File: config.mk
export PLATFORM = asap7
export DESIGN_NAME = lcd_bus_receiver_flat
export DESIGN_NICKNAME = d
export VERILOG_FILES = /design/src/rtl/lcd_bus_receiver_if.sv /design/src/rtl/lcd_bus_receiver.sv /design/src/flat_wrapper.sv
export SDC_FILE = /design/constraint.sdc
export NUM_CORES = 1
export LEC_CHECK = 0
export BUFFER_PORTS_ARGS = -buffer_cell BUFx2_ASAP7_75t_R
export CORE_ASPECT_RATIO = 2
export CORE_MARGIN = 1.2
export CORE_UTILIZATION = 62
export CORNER = TC
export CTS_BUF_LIST = BUFx4_ASAP7_75t_R BUFx8_ASAP7_75t_R BUFx16f_ASAP7_75t_R
export DETAILED_ROUTE_END_ITERATION = 8
export GPL_TIMING_DRIVEN = 0
export PLACE_DENSITY = 0.86
export SETUP_SLACK_MARGIN = 2.0
export SLEW_MARGIN = 25
export SYNTH_ARGS = -nofsm -noshare
export SYNTH_HDL_FRONTEND = slang
export SYNTH_SLANG_ARGS = --single-unit
File: constraint.sdc
# times in ps, capacitances in fF
create_clock -name clk -period 444 [get_ports clk]
set_input_delay 0 -clock clk [delete_from_list [all_inputs] [get_ports clk]]
set_output_delay 0 -clock clk [all_outputs]
set_load 3 [all_outputs]
File: src/rtl/lcd_bus_receiver_if.sv
// Character-LCD bus (4-bit HD44780 style) between a display driver and a receiver.
interface lcd_bus_receiver_if;
    logic sf_e;
    logic e;
    logic rs;
    logic rw;
    logic d;
    logic c;
    logic b;
    logic a;

    modport master (output sf_e, e, rs, rw, d, c, b, a);
    modport slave  (input  sf_e, e, rs, rw, d, c, b, a);
endinterface

File: src/rtl/lcd_bus_receiver.sv
// Passive LCD bus monitor: strobe sampling, nibble assembly, command decode and a
// 2x16 shadow of display RAM readable through a registered port.
module lcd_bus_receiver #(
    parameter int unsigned CLR_CYCLES = 32
) (
    input  logic              clk,
    input  logic              rst_n,
    lcd_bus_receiver_if.slave bus,
    input  logic [4:0]        rd_addr,
    output logic [7:0]        rd_char,
    output logic              byte_valid,
    output logic              byte_rs,
    output logic [7:0]        byte_data,
    output logic [6:0]        ddram_addr,
    output logic              mode_4bit,
    output logic              disp_on,
    output logic              busy,
    output logic              err
);
    localparam int unsigned CntW = $clog2(CLR_CYCLES + 1);

    typedef enum logic {PhHigh, PhLow} phase_e;

    // Stage 1: strobe capture
    logic       e_q, stb_q, rs_q, rw_q;
    logic [3:0] nib_q;

    // Stage 2: assembly, decode and state
    phase_e          phase_q, phase_d;
    logic [3:0]      hi_nib_q, hi_nib_d;
    logic            hi_rs_q, hi_rs_d;
    logic            byte_valid_q, byte_valid_d;
    logic            byte_rs_q, byte_rs_d;
    logic [7:0]      byte_data_q, byte_data_d;
    logic [6:0]      addr_q, addr_d;
    logic            incr_q, incr_d;
    logic            mode_4bit_q, mode_4bit_d;
    logic            disp_on_q, disp_on_d;
    logic            busy_q, busy_d;
    logic            err_q, err_d;
    logic [CntW-1:0] clr_cnt_q, clr_cnt_d;

    logic [7:0] shadow_q [32];
    logic [7:0] rd_char_q;

    logic       asm_ok;
    logic [7:0] asm_byte;
    logic       sh_we;
    logic [4:0] sh_idx;
    logic [7:0] sh_wdata;

    always_ff @(posedge clk or negedge rst_n) begin
        if (!rst_n) begin
            e_q   <= 1'b0;
            stb_q <= 1'b0;
            rs_q  <= 1'b0;
            rw_q  <= 1'b0;
            nib_q <= 4'h0;
        end else begin
            e_q   <= bus.e;
            stb_q <= e_q & ~bus.e & bus.sf_e;
            if (e_q && !bus.e && bus.sf_e) begin
                nib_q <= {bus.d, bus.c, bus.b, bus.a};
                rs_q  <= bus.rs;
                rw_q  <= bus.rw;
            end
        end
    end

    always_comb begin
        phase_d      = phase_q;
        hi_nib_d     = hi_nib_q;
        hi_rs_d      = hi_rs_q;
        byte_valid_d = 1'b0;
        byte_rs_d    = byte_rs_q;
        byte_data_d  = byte_data_q;
        addr_d       = addr_q;
        incr_d       = incr_q;
        mode_4bit_d  = mode_4bit_q;
        disp_on_d    = disp_on_q;
        busy_d       = busy_q;
        err_d        = 1'b0;
        clr_cnt_d    = clr_cnt_q;
        asm_ok       = 1'b0;
        asm_byte     = 8'h00;
        sh_we        = 1'b0;
        sh_idx       = clr_cnt_q[4:0];
        sh_wdata     = 8'h20;

        if (busy_q) begin
            if (clr_cnt_q < CntW'(32)) begin
                sh_we = 1'b1;
            end
            clr_cnt_d = clr_cnt_q + CntW'(1);
            if (clr_cnt_q == CntW'(CLR_CYCLES - 1)) begin
                busy_d = 1'b0;
            end
        end

        if (stb_q) begin
            if (rw_q) begin
                err_d   = 1'b1;
                phase_d = PhHigh;
            end else if (!mode_4bit_q) begin
                asm_ok   = 1'b1;
                asm_byte = {nib_q, 4'h0};
            end else if (phase_q == PhHigh) begin
                hi_nib_d = nib_q;
                hi_rs_d  = rs_q;
                phase_d  = PhLow;
            end else begin
                phase_d = PhHigh;
                if (rs_q != hi_rs_q) begin
                    err_d = 1'b1;
                end else begin
                    asm_ok   = 1'b1;
                    asm_byte = {hi_nib_q, nib_q};
                end
            end
        end

        if (asm_ok && !rs_q) begin
            byte_valid_d = 1'b1;
            byte_rs_d    = 1'b0;
            byte_data_d  = asm_byte;
            if (asm_byte[7:5] == 3'b001) begin
                mode_4bit_d = ~asm_byte[4];
                phase_d     = PhHigh;
            end
            if (asm_byte == 8'h01) begin
                addr_d    = 7'h00;
                incr_d    = 1'b1;
                busy_d    = 1'b1;
                clr_cnt_d = '0;
            end else if (asm_byte[7:1] == 7'b0000001) begin
                addr_d = 7'h00;
            end else if (asm_byte[7:2] == 6'b000001) begin
                incr_d = asm_byte[1];
            end else if (asm_byte[7:3] == 5'b00001) begin
                disp_on_d = asm_byte[2];
            end else if (asm_byte[7]) begin
                addr_d = asm_byte[6:0];
            end
        end else if (asm_ok) begin
            // A data byte during clear is reported only as an error so err and
            // byte_valid stay mutually exclusive; the address still advances.
            if (busy_q) begin
                err_d = 1'b1;
            end else begin
                byte_valid_d = 1'b1;
                byte_rs_d    = 1'b1;
                byte_data_d  = asm_byte;
                if (addr_q[6:4] == 3'b000 || addr_q[6:4] == 3'b100) begin
                    sh_we    = 1'b1;
                    sh_idx   = {addr_q[6], addr_q[3:0]};
                    sh_wdata = asm_byte;
                end
            end
            addr_d = incr_q ? addr_q + 7'd1 : addr_q - 7'd1;
        end
    end

    always_ff @(posedge clk or negedge rst_n) begin
        if (!rst_n) begin
            phase_q      <= PhHigh;
            hi_nib_q     <= 4'h0;
            hi_rs_q      <= 1'b0;
            byte_valid_q <= 1'b0;
            byte_rs_q    <= 1'b0;
            byte_data_q  <= 8'h00;
            addr_q       <= 7'h00;
            incr_q       <= 1'b1;
            mode_4bit_q  <= 1'b0;
            disp_on_q    <= 1'b0;
            busy_q       <= 1'b0;
            err_q        <= 1'b0;
            clr_cnt_q    <= '0;
        end else begin
            phase_q      <= phase_d;
            hi_nib_q     <= hi_nib_d;
            hi_rs_q      <= hi_rs_d;
            byte_valid_q <= byte_valid_d;
            byte_rs_q    <= byte_rs_d;
            byte_data_q  <= byte_data_d;
            addr_q       <= addr_d;
            incr_q       <= incr_d;
            mode_4bit_q  <= mode_4bit_d;
            disp_on_q    <= disp_on_d;
            busy_q       <= busy_d;
            err_q        <= err_d;
            clr_cnt_q    <= clr_cnt_d;
        end
    end

    always_ff @(posedge clk or negedge rst_n) begin
        if (!rst_n) begin
            for (int i = 0; i < 32; i++) begin
                shadow_q[i] <= 8'h20;
            end
            rd_char_q <= 8'h20;
        end else begin
            if (sh_we) begin
                shadow_q[sh_idx] <= sh_wdata;
            end
            rd_char_q <= shadow_q[rd_addr];
        end
    end

    assign rd_char    = rd_char_q;
    assign byte_valid = byte_valid_q;
    assign byte_rs    = byte_rs_q;
    assign byte_data  = byte_data_q;
    assign ddram_addr = addr_q;
    assign mode_4bit  = mode_4bit_q;
    assign disp_on    = disp_on_q;
    assign busy       = busy_q;
    assign err        = err_q;
endmodule

File: src/flat_wrapper.sv
// flat-port wrapper written by rule: the top's interface ports become plain ports
module lcd_bus_receiver_flat 
#(
    parameter int unsigned CLR_CYCLES = 32
)
  (clk, rst_n, rd_addr, rd_char, byte_valid, byte_rs, byte_data, ddram_addr, mode_4bit, disp_on, busy, err, bus_sf_e, bus_e, bus_rs, bus_rw, bus_d, bus_c, bus_b, bus_a);
  lcd_bus_receiver_if bus_i ();
  input  logic clk;
  input  logic rst_n;
  input  logic [4:0] rd_addr;
  output logic [7:0] rd_char;
  output logic byte_valid;
  output logic byte_rs;
  output logic [7:0] byte_data;
  output logic [6:0] ddram_addr;
  output logic mode_4bit;
  output logic disp_on;
  output logic busy;
  output logic err;
  input wire logic [$bits(bus_i.sf_e)-1:0] bus_sf_e;
  input wire logic [$bits(bus_i.e)-1:0] bus_e;
  input wire logic [$bits(bus_i.rs)-1:0] bus_rs;
  input wire logic [$bits(bus_i.rw)-1:0] bus_rw;
  input wire logic [$bits(bus_i.d)-1:0] bus_d;
  input wire logic [$bits(bus_i.c)-1:0] bus_c;
  input wire logic [$bits(bus_i.b)-1:0] bus_b;
  input wire logic [$bits(bus_i.a)-1:0] bus_a;
  assign bus_i.sf_e = bus_sf_e;
  assign bus_i.e = bus_e;
  assign bus_i.rs = bus_rs;
  assign bus_i.rw = bus_rw;
  assign bus_i.d = bus_d;
  assign bus_i.c = bus_c;
  assign bus_i.b = bus_b;
  assign bus_i.a = bus_a;
  lcd_bus_receiver #(.CLR_CYCLES(CLR_CYCLES)) u_core (.clk(clk), .rst_n(rst_n), .bus(bus_i), .rd_addr(rd_addr), .rd_char(rd_char), .byte_valid(byte_valid), .byte_rs(byte_rs), .byte_data(byte_data), .ddram_addr(ddram_addr), .mode_4bit(mode_4bit), .disp_on(disp_on), .busy(busy), .err(err));
endmodule
==> metrics.md, run 1 <==
| Metric | Value |
|---|---|
| Status | complete, no violations |
| Vias in the first global route | 18950 |
| Final setup fails | 0 |
| CTS sink cnt | around 310 |
| Syn avg cell area | ~0.15 µm² |
| Largest net degree at the start of global routing | 80 |
| Die W | 17.01 µm |
| Final layout net count | 2239 |
| Worst-skew pair later-pin latency | 90 ps |
| DR vias | about 21000 |
| Critical path arrival | 516 ps |
| First-pass GRT wire length | 11590 µm |
| Diodes inserted | 0 |
| Finished Core Util | 0.7117 |
| Setup TNS | 0 ps |
| Critical path required time | roughly 520 ps |
| Drt pass-1 iters | 4 |
| Measured slew at the worst slew-check pin | 174.9 ps |
| Final slew viol count | 0 |
| RSZ-0062 raised after global routing | no |
| Tcrit/Tclk final | 0.9825 |
| Hold Crit Class | input pin to async pin |
| Die area | 537.6 µm² |
| Pwr/cell area | 4852 nW/µm² |
| Layout cell share with drive strength beyond 1 | 0.2693 |
| Rows | approximately 110 |
| Clk buf depth | 3 |
| Overall die height | 31.61 µm |
| Async SR Flop Fraction | 1.000 |
| Clock-pin transition on the worst setup and hold timing paths | 18 ps |
| # port buffers | 41 |
| Vias/cell | 8.601 |
| Max capacitance violation total | 0 |
| P_leak | 229.3 nW |
| Placer congestion estimate | between 0.7 and 0.8 |
| DRT M2 WL | 1735 µm |
| Flops & latches, synth | 306 |
| Netlist Area Pre-Place | 264.5 µm² |
| Drt drc | 0 |
| Final ANT Viol Nets | 0 |
| Most frequent cells in the layout | 306 x DFFASRHQNx1, 306 x TIEHIx1, 244 x BUFx2, 211 x AND4x1, 211 x AOI21x1 |
| I/O pin count | 44 |
| Final Cell Area | 298.7 µm² |
| Core box area | 419.7 µm² |
| Count of final hold-check violations | 0 |
| M3 WL | 4379 µm |
| Mapped Cells | 1805 |
| WL final | 8208 µm |
| Area grow syn2layout | 12.91% |
| Post-Place Cell Area | between 200 and 300 µm² |
| Drt wl/cell | roughly 3.4 µm |
| Initial Util | 0.6304 |
| 1st-iter DRT viols | 576 |
| Total GRT Usage | 0.1807 |
| Max VDD drop | 3.445 mV |
| Gr ovfl total | 0 |
| H-tree lvl count | 1 |
| Clock root cell | BUFx8 |
| CP Launch Type | flop |
| Crit path kind | flop to flop |
| CTS tree | done |
| Yosys warns | 1 |
| Shortest period the worst path allows | about 440 ps |
| M4 WL | between 1000 and 1500 µm |
| Fmax | 2.292 GHz |
| Unique masters post-synth | 40 |
| Ys flop type | DFFASRHQNx1 |
| Final WS setup | 7.784 ps |
| Setup WS pre-CTS | -26.44 ps |
| Seq/Total Area, Yosys | 0.4385 |
| Slew margin rel. | 0.4534 |
| Crit. End Element | flop |
| Max FO, Critical Path | 10 |
| Post-Route Skew | 9.473 ps |
| Post-DP HPWL | around 6300 µm |
| CTS buffer count | 16 |
| Fillers | 2061 |
[registers in the layout, summed over array words and instances, names as in the netlist]
name and count:
u_core.disp_on 1, u_core.shadow_q 256, u_core.e_q 1, u_core.rd_char 8, u_core.phase_q 1, u_core.rw_q 1, u_core.err 1, u_core.clr_cnt_q 6
u_core.busy 1, u_core.ddram_addr 7, u_core.rs_q 1, u_core.byte_valid 1, u_core.hi_rs_q 1, u_core.hi_nib_q 4, u_core.byte_data 8, u_core.stb_q 1
u_core.nib_q 4, u_core.byte_rs 1, u_core.mode_4bit 1, u_core.incr_q 1
[cells by family (layout without fill, tap and decap cells)]
family	Yosys count	in the layout	synth area share
compound gates	496	496	0.2115
xor+xnor	6	6	0.003638
fa+ha+maj	2	2	0.001543
buf+inv	371	493	0.09518
flops	306	306	0.4385
other cells	1	306	0.0001653
simple gates	623	623	0.2494
[worst max-delay path: stages (launching register included)]
cell and delay, ps:
DFFASRHQNx1 88, XOR2x2 55, OAI21x1 26, AND5x1 51, AO32x1 33, BUFx3 30, BUFx6f 30, BUFx2 47
AND4x1 44, AOI21x1 12
[power by group]
part / switching [mW] / internal [mW]
combinational: 0.204 / 0.148
clock: 0.286 / 0.265
sequential: 0.0314 / 0.515
[synthesized netlist by cell type, types with 2 or more instances]
| cell | n | share of area |
|---|---|---|
| XNOR2x2 | 5 | 0.0030 |
| NAND3x2 | 31 | 0.034 |
| AND4x1 | 211 | 0.081 |
| NAND3x1 | 2 | 0.0012 |
| NAND2x1 | 142 | 0.047 |
| OAI22x1 | 3 | 0.0017 |
| NAND2x2 | 2 | 0.0011 |
| AO32x1 | 6 | 0.0026 |
| BUFx2 | 158 | 0.044 |
| AO21x1 | 64 | 0.021 |
| OA21x2 | 35 | 0.014 |
| FAx1 | 2 | 0.0015 |
| OR2x2 | 5 | 0.0017 |
| AND3x1 | 32 | 0.011 |
| OR3x1 | 76 | 0.025 |
| INVx3 | 2 | 0.00055 |
| AOI21x1 | 211 | 0.093 |
| AO221x1 | 2 | 0.0011 |
| BUFx3 | 14 | 0.0046 |
| DFFASRHQNx1 | 306 | 0.44 |
| OAI21x1 | 3 | 0.0013 |
| OA31x2 | 8 | 0.0066 |
| AND5x1 | 52 | 0.023 |
| OA211x2 | 120 | 0.053 |
| BUFx6f | 9 | 0.0050 |
| AO21x2 | 41 | 0.016 |
| BUFx4f | 3 | 0.0013 |
| NOR2x1 | 36 | 0.012 |
| AND2x2 | 27 | 0.0089 |
| BUFx12f | 11 | 0.011 |
| OA22x2 | 2 | 0.0011 |
| OR4x1 | 5 | 0.0019 |
| INVx1 | 172 | 0.028 |
[final timing paths]
path | start | endpoint | slack, ps | depth (start not counted)
worst max-delay path | u_core.rs_q | u_core.shadow_q[224] | 8 | 9
worst min-delay path | rst_n | u_core.e_q | 4 | 5
worst max register to register | u_core.rs_q | u_core.shadow_q[224] | 8 | 9
worst min register to register | u_core.shadow_q[52] | u_core.shadow_q[52] | 57 | 1
max in group asynchronous | rst_n | u_core.shadow_q[93] | 185 | 7
min in group clk | rd_addr[3] | u_core.rd_char[6] | 14 | 5
[final cells by class]
type                            instances  area [µm²]  share of cell area
Tie cell                              306       13.38             0.04481
Timing Repair Buffer                   94       8.413             0.02817
Buffer                                197       17.55             0.05877
Inverter                              174       7.669             0.02568
Clock inverter                          7      0.4957            0.001660
Multi-Input combinational cell       1127       123.4              0.4133
Tap cell                              214       6.240             0.02089
Clock buffer                           21       5.497             0.01840
Sequential cell                       306       116.0              0.3884
[metal layers]
metal  vias to the layer above  share of wire  GRT usage
M3                        2266           0.53     0.4055
M1                        6927              -          -
M7                           -         0.0019   0.002572
M6                           6        0.00061          0
M4                         451           0.13    0.03745
M2                       11380           0.21     0.2996
M5                          10           0.12     0.1360
[per-stage QoR]
stage               total power, mW  cells  hold slack [ps]
global route                  1.474   2446            5.852
detailed placement           0.8909   2369            7.128
CTS                           1.433   2446            4.658
floorplan                    0.8052   2110           -26.67
global placement             0.8816   2365            6.901
finish                        1.449   2446            4.453
[what timing repair did]
| item | in CTS | in global routing |
|---|---|---|
| gates resized for setup | 2 | 3 |
| hold buffers | 49 | 0 |
| endpoints found under the setup margin | 20 | 22 |
| setup buffers | 0 | 0 |
| pin swaps | 0 | 0 |
| endpoints found under the hold margin | 181 | 0 |
Power figures use the tool's default switching activity.
==> inputs of run 2 (changes only) <==
--- a/config.mk
+++ b/config.mk
@@ -5,15 +5,15 @@
 export SDC_FILE = /design/constraint.sdc
 export NUM_CORES = 1
 export LEC_CHECK = 0
-export BUFFER_PORTS_ARGS = -buffer_cell BUFx2_ASAP7_75t_R
 export CORE_ASPECT_RATIO = 2
 export CORE_MARGIN = 1.2
 export CORE_UTILIZATION = 62
 export CORNER = TC
 export CTS_BUF_LIST = BUFx4_ASAP7_75t_R BUFx8_ASAP7_75t_R BUFx16f_ASAP7_75t_R
 export DETAILED_ROUTE_END_ITERATION = 8
+export DONT_BUFFER_PORTS = 1
 export GPL_TIMING_DRIVEN = 0
-export PLACE_DENSITY = 0.86
+export PLACE_DENSITY = 0.85
 export SETUP_SLACK_MARGIN = 2.0
 export SLEW_MARGIN = 25
 export SYNTH_ARGS = -nofsm -noshare
==> metrics.md, run 2 (synthesized netlist as in run 1, its figures left out) <==
| Metric | Value |
|---|---|
| Drt pass-1 iters | 4 |
| CP startpoint | u_core.rs_q |
| Area grow syn2layout | 12.26% |
| P_sw | 0.5172 mW |
| Core box area | 419.7 µm² |
| Final layout net count | 2214 |
| Max FO, Critical Path | 10 |
| Clk buf depth | 3 |
| Die area | 537.6 µm² |
| Count of final hold-check violations | 0 |
| Combinational share of power | 0.237 |
| 1st-iter DRT viols | 625 |
| WHS | 8.887 ps |
| Largest Register | u_core.shadow_q |
| First-pass GRT wire length | between 10000 and 15000 µm |
| Cells along the critical path | XOR2x2 -> OA21x2 -> BUFx12f -> NOR3x2 -> BUFx12f -> BUFx12f -> NAND2x1 -> BUFx2 -> AND4x1 -> AOI21x1 |
| Hold Crit Class | input pin to flop |
| Final ANT Viol Nets | 0 |
| Diodes inserted | 0 |
| R2R setup slack | 17 ps |
| Cell mode on critical path | BUFx12f |
| Post-DP HPWL | 6171 µm |
| Internal | 0.9190 mW |
| Initial Util | 0.6304 |
| Slew margin rel. | 0.3453 |
| WL final | 8197 µm |
| Reg2reg start | u_core.rs_q |
| Post-Place Cell Area | 285.0 µm² |
| Final Cell Area | between 200 and 300 µm² |
| Final slew viol count | 0 |
| # port buffers | 0 |
| Status | complete, no violations |
| Setup TNS | 0 ps |
| Final setup fails | 0 |
| Measured slew at the worst slew-check pin | 209.5 ps |
| P_leak | 226.8 nW |
| Max VDD drop | about 3.2 mV |
| CP Launch Type | flop |
| Critical path endpoint | u_core.shadow_q[220] |
| Clock-pin transition on the worst setup and hold timing paths | 20 ps |
| Drt drc | 0 |
| Placer congestion estimate | 0.7016 |
| Critical path arrival | 506 ps |
| Largest net degree at the start of global routing | 171 |
| Sequential Power Share | 0.380 |
| CTS tree | done |
| Max capacitance violation total | 0 |
| Shortest period the worst path allows | 426.6 ps |
| RSZ-0062 raised after global routing | no |
| Worst-skew pair later-pin latency | 90 ps |
| Layout cell share with drive strength beyond 1 | 0.2607 |
| Die W | 17.01 µm |
| Tcrit/Tclk final | 0.9609 |
| Max reg flops | around 260 |
| Drt wl/cell | between 3 and 4 µm |
| Total GRT Usage | 0.1802 |
| Rows | 107 |
| Overall die height | 31.61 µm |
| CP max stage delay | about 75 ps |
| Net Sw Frac | 0.3601 |
| RR Endpoint | u_core.shadow_q[220] |
| CP max stage cell | DFFASRHQNx1 |
| Vias in the first global route | 18860 |
| Gr ovfl total | 0 |
| Fmax | 2.344 GHz |
| DR vias | 21100 |
| Crit path kind | flop to flop |
| CTS buffer count | 16 |
| Vias/cell | about 8.7 |
| H-tree lvl count | 1 |
| Clock network power share | 0.383 |
| Pwr/cell area | 4837 nW/µm² |
| Reg2Reg Depth | 10 |
| I/O pin count | 44 |
| CTS sink cnt | 306 |
| Post-Route Skew | 11.08 ps |
| Tot Pwr | 1.436 mW |
| Clock root cell | BUFx8 |
| Most frequent cells in the layout | 306 x DFFASRHQNx1, 306 x TIEHIx1, 219 x BUFx2, 211 x AND4x1, 211 x AOI21x1 |
| Crit. End Element | flop |
| Critical path required time | roughly 520 ps |
==> run 2: cell count changes in the layout (fill, tap and decap cells not counted) <==
cell	delta
BUFx2	-25
INVx3	-3
BUFx3	+1
BUFx8	-1
CKINVDCx6p67	+1
INVx2	+1
==> run 2: cell type report <==
cell class	instances	area, µm²
Multi-Input combinational cell	1127	123.4
Fill cell	2038	122.7
Sequential cell	306	116.0
Buffer	197	17.54
Tie cell	306	13.38
Inverter	174	7.669
Timing Repair Buffer	69	6.517
Tap cell	214	6.240
Clock buffer	21	5.497
Clock inverter	6	0.6853
==> run 2: worst min-delay path by stage <==
stage                     startpoint              endpoint  depth (start not counted)
after floorplan                rst_n         u_core.incr_q                          0
after global placement         bus_e            u_core.e_q                          0
after detailed placement       rst_n  u_core.shadow_q[124]                          0
after CTS                 rd_addr[3]     u_core.rd_char[0]                          5
after global routing      rd_addr[3]     u_core.rd_char[3]                          5
final                     rd_addr[3]     u_core.rd_char[3]                          5
==> run 2: power groups by stage <==
stage	Clock, mW	Sequential (mW)	Combinational [mW]
after floorplan	0	0.553	0.252
after global placement	0	0.558	0.288
after detailed placement	0	0.559	0.310
after CTS	0.543	0.546	0.327
after global routing	0.564	0.547	0.351
final	0.550	0.546	0.341
==> run 2: routing by layer <==
layer	track usage	part of all wire	vias up	wire [µm]
M6	0.001662	0.0015	18	12
M2	0.3033	0.21	11230	1732
M7	0.01893	0.011	-	88
M4	0.03959	0.14	457	1131
M3	0.4045	0.53	2491	4374
M5	0.1159	0.10	25	858
M1	-	-	6876	-
==> run 2: metrics by stage <==
step,setup WS [ps],cells,utilization
after detailed placement,-32.26,2326,0.6791
final,17.38,2420,0.7076
after global routing,19.83,2420,0.7076
after global placement,-27.10,2324,0.6770
after CTS,6.496,2416,0.7051
after floorplan,78.69,2110,-
==> run 2: what timing repair did <==
item | 4_1_cts | 5_1_grt
resized for setup | 2 | 2
hold endpoints to repair | 188 | 0
endpoints found under the setup margin | 20 | 22
cloned | 0 | 0
hold buffers | 63 | 0
setup buffers | 0 | 2
==> run 2: worst max-delay path: cells and delay by family (launching register included) <==
kind,cells,cell delay (ps)
flops,1,75
buf+inv,4,125
xor+xnor,1,56
compound gates,2,45
simple gates,3,98
==> inputs of run 3 (changes only) <==
--- a/config.mk
+++ b/config.mk
@@ -7,13 +7,13 @@
 export LEC_CHECK = 0
 export CORE_ASPECT_RATIO = 2
 export CORE_MARGIN = 1.2
-export CORE_UTILIZATION = 62
+export CORE_UTILIZATION = 35
 export CORNER = TC
 export CTS_BUF_LIST = BUFx4_ASAP7_75t_R BUFx8_ASAP7_75t_R BUFx16f_ASAP7_75t_R
 export DETAILED_ROUTE_END_ITERATION = 8
 export DONT_BUFFER_PORTS = 1
 export GPL_TIMING_DRIVEN = 0
-export PLACE_DENSITY = 0.85
+export PLACE_DENSITY = 0.56
 export SETUP_SLACK_MARGIN = 2.0
 export SLEW_MARGIN = 25
 export SYNTH_ARGS = -nofsm -noshare
==> metrics.md, run 3 (synthesized netlist as in run 1, its figures left out) <==
| Metric | Value |
|---|---|
| Fmax | 2.404 GHz |
| Cells along the critical path | XOR2x2 -> OAI21x1 -> AND5x1 -> AO32x1 -> BUFx3 -> BUFx6f -> BUFx2 -> AND4x1 -> AOI21x1 |
| CP max stage cell | DFFASRHQNx1 |
| Vias/cell | 8.306 |
| CTS sink cnt | 306 |
| Rows | 143 |
| Clock-pin transition on the worst setup and hold timing paths | 23 ps |
| Total GRT Usage | 0.1224 |
| Post-DP HPWL | between 7000 and 8000 µm |
| Reg2Reg Depth | 9 |
| WHS | 8.911 ps |
| Clk buf depth | 3 |
| Clock root cell | BUFx8 |
| Drt drc | 0 |
| M3 WL | 5397 µm |
| First-pass GRT wire length | 12940 µm |
| H-tree lvl count | 1 |
| Final WS setup | 28.03 ps |
| Slew margin rel. | 0.3294 |
| Pwr/cell area | ~4900 nW/µm² |
| Post-Route Skew | 9.618 ps |
| Status | complete, no violations |
| CTS tree | done |
| # port buffers | 0 |
| Placer congestion estimate | approximately 0.64 |
| Vias in the first global route | 18550 |
| Die area | approximately 900 µm² |
| Largest net degree at the start of global routing | 160 |
| CP Launch Type | flop |
| Measured slew at the worst slew-check pin | approximately 210 ps |
| 1st-iter DRT viols | 506 |
| Placed cell count | 2398 |
| Tcrit/Tclk final | 0.9369 |
| Hold Crit Class | input pin to async pin |
| Max reg flops | 256 |
| Register area | 116.0 µm² |
| Crit. End Element | flop |
| Drt wl/cell | 3.771 µm |
| Max FO, Critical Path | 10 |
| CP max stage delay | 70 ps |
| Worst-skew pair later-pin latency | 91 ps |
| Final setup fails | 0 |
| Critical path arrival | 495 ps |
| DR vias | 20730 |
| M4 WL | 729 µm |
| DRT M2 WL | 2483 µm |
| Drt pass-1 iters | 4 |
| Final ANT Viol Nets | 0 |
| I/O pin count | 44 |
| Diodes inserted | 0 |
| Non-Filler Instances | 2496 |
| Shortest period the worst path allows | between 400 and 500 ps |
| WL final | 9413 µm |
| Max VDD drop | 2.839 mV |
| Final layout net count | around 2200 |
| Final Cell Area | 299.7 µm² |
| Final slew viol count | 0 |
| Post-Place Cell Area | 287.1 µm² |
| RSZ-0062 raised after global routing | no |
| Layout cell share with drive strength beyond 1 | 0.2620 |
| Critical path required time | approximately 520 ps |
| Fillers | ~3700 |
| Multi-input gate area | about 120 µm² |
| Max capacitance violation total | 0 |
| Initial Util | 0.3534 |
| Gr ovfl total | 0 |
| Overall die height | 41.28 µm |
| P_leak | 228.2 nW |
| Setup WS pre-CTS | -48.95 ps |
| CTS buffer count | 17 |
| Die W | 21.84 µm |
| Most frequent cells in the layout | 306 x DFFASRHQNx1, 306 x TIEHIx1, 220 x BUFx2, 211 x AND4x1, 211 x AOI21x1 |
| Count of final hold-check violations | 0 |
| Crit path kind | flop to flop |
| Core box area | approximately 750 µm² |
| Area grow syn2layout | 13.29% |
| Largest Register | u_core.shadow_q |
| Setup TNS | 0 ps |
run 3: metal layers:
| layer | up-vias | GRT usage | share of wire |
|---|---|---|---|
| M1 | 6885 | - | - |
| M2 | 12160 | 0.2051 | 0.26 |
| M3 | 1439 | 0.2973 | 0.57 |
| M4 | 249 | 0.01913 | 0.077 |
| M5 | 0 | 0.06698 | 0.085 |
| M6 | 0 | 0 | 0 |
| M7 | - | 0 | 0 |
run 3: layout make-up:
type,count,area share
Multi-Input combinational cell,1127,0.4119
Sequential cell,306,0.3870
Buffer,197,0.05857
Tie cell,306,0.04466
Tap cell,286,0.02783
Inverter,174,0.02559
Timing Repair Buffer,73,0.02428
Clock buffer,20,0.01800
Clock inverter,7,0.002189
run 3: repair_timing:
item	in CTS	in global routing
setup endpoints to repair	21	20
hold buffers	66	0
endpoints found under the hold margin	191	0
setup buffers	0	2
run 3: power by group:
| group | leakage [nW] | switching [mW] | internal, mW |
|---|---|---|---|
| Clock | 9.15 | 0.301 | 0.264 |
| Combinational | 175 | 0.203 | 0.141 |
| Sequential | 44.0 | 0.0304 | 0.515 |
run 3: path summary, 6_finish.rpt:
path,slack [ps],to,start
max in group asynchronous,175,u_core.shadow_q[109],rst_n
min in group clk,15,u_core.nib_q[1],bus_b
worst min register to register,57,u_core.shadow_q[253],u_core.shadow_q[253]
worst min-delay path,9,u_core.shadow_q[188],rst_n
worst max register to register,28,u_core.shadow_q[69],u_core.rs_q
worst max-delay path,28,u_core.shadow_q[69],u_core.rs_q
run 3: per-stage QoR:
step / utilization / power [mW]
finish: 0.4004 / 1.454
global route: 0.4004 / 1.491
CTS: 0.3984 / 1.446
detailed placement: 0.3836 / 0.8764
global placement: 0.3824 / 0.8556
floorplan: - / 0.8052
run 3: critical path, delay by kind of cell (launching register included):
kind	cells	cell delay, ps
AND/OR/NAND/NOR	2	95
flip-flops	1	70
AO/OA/AOI/OAI	3	66
buffers and inverters	3	114
XOR/XNOR	1	48
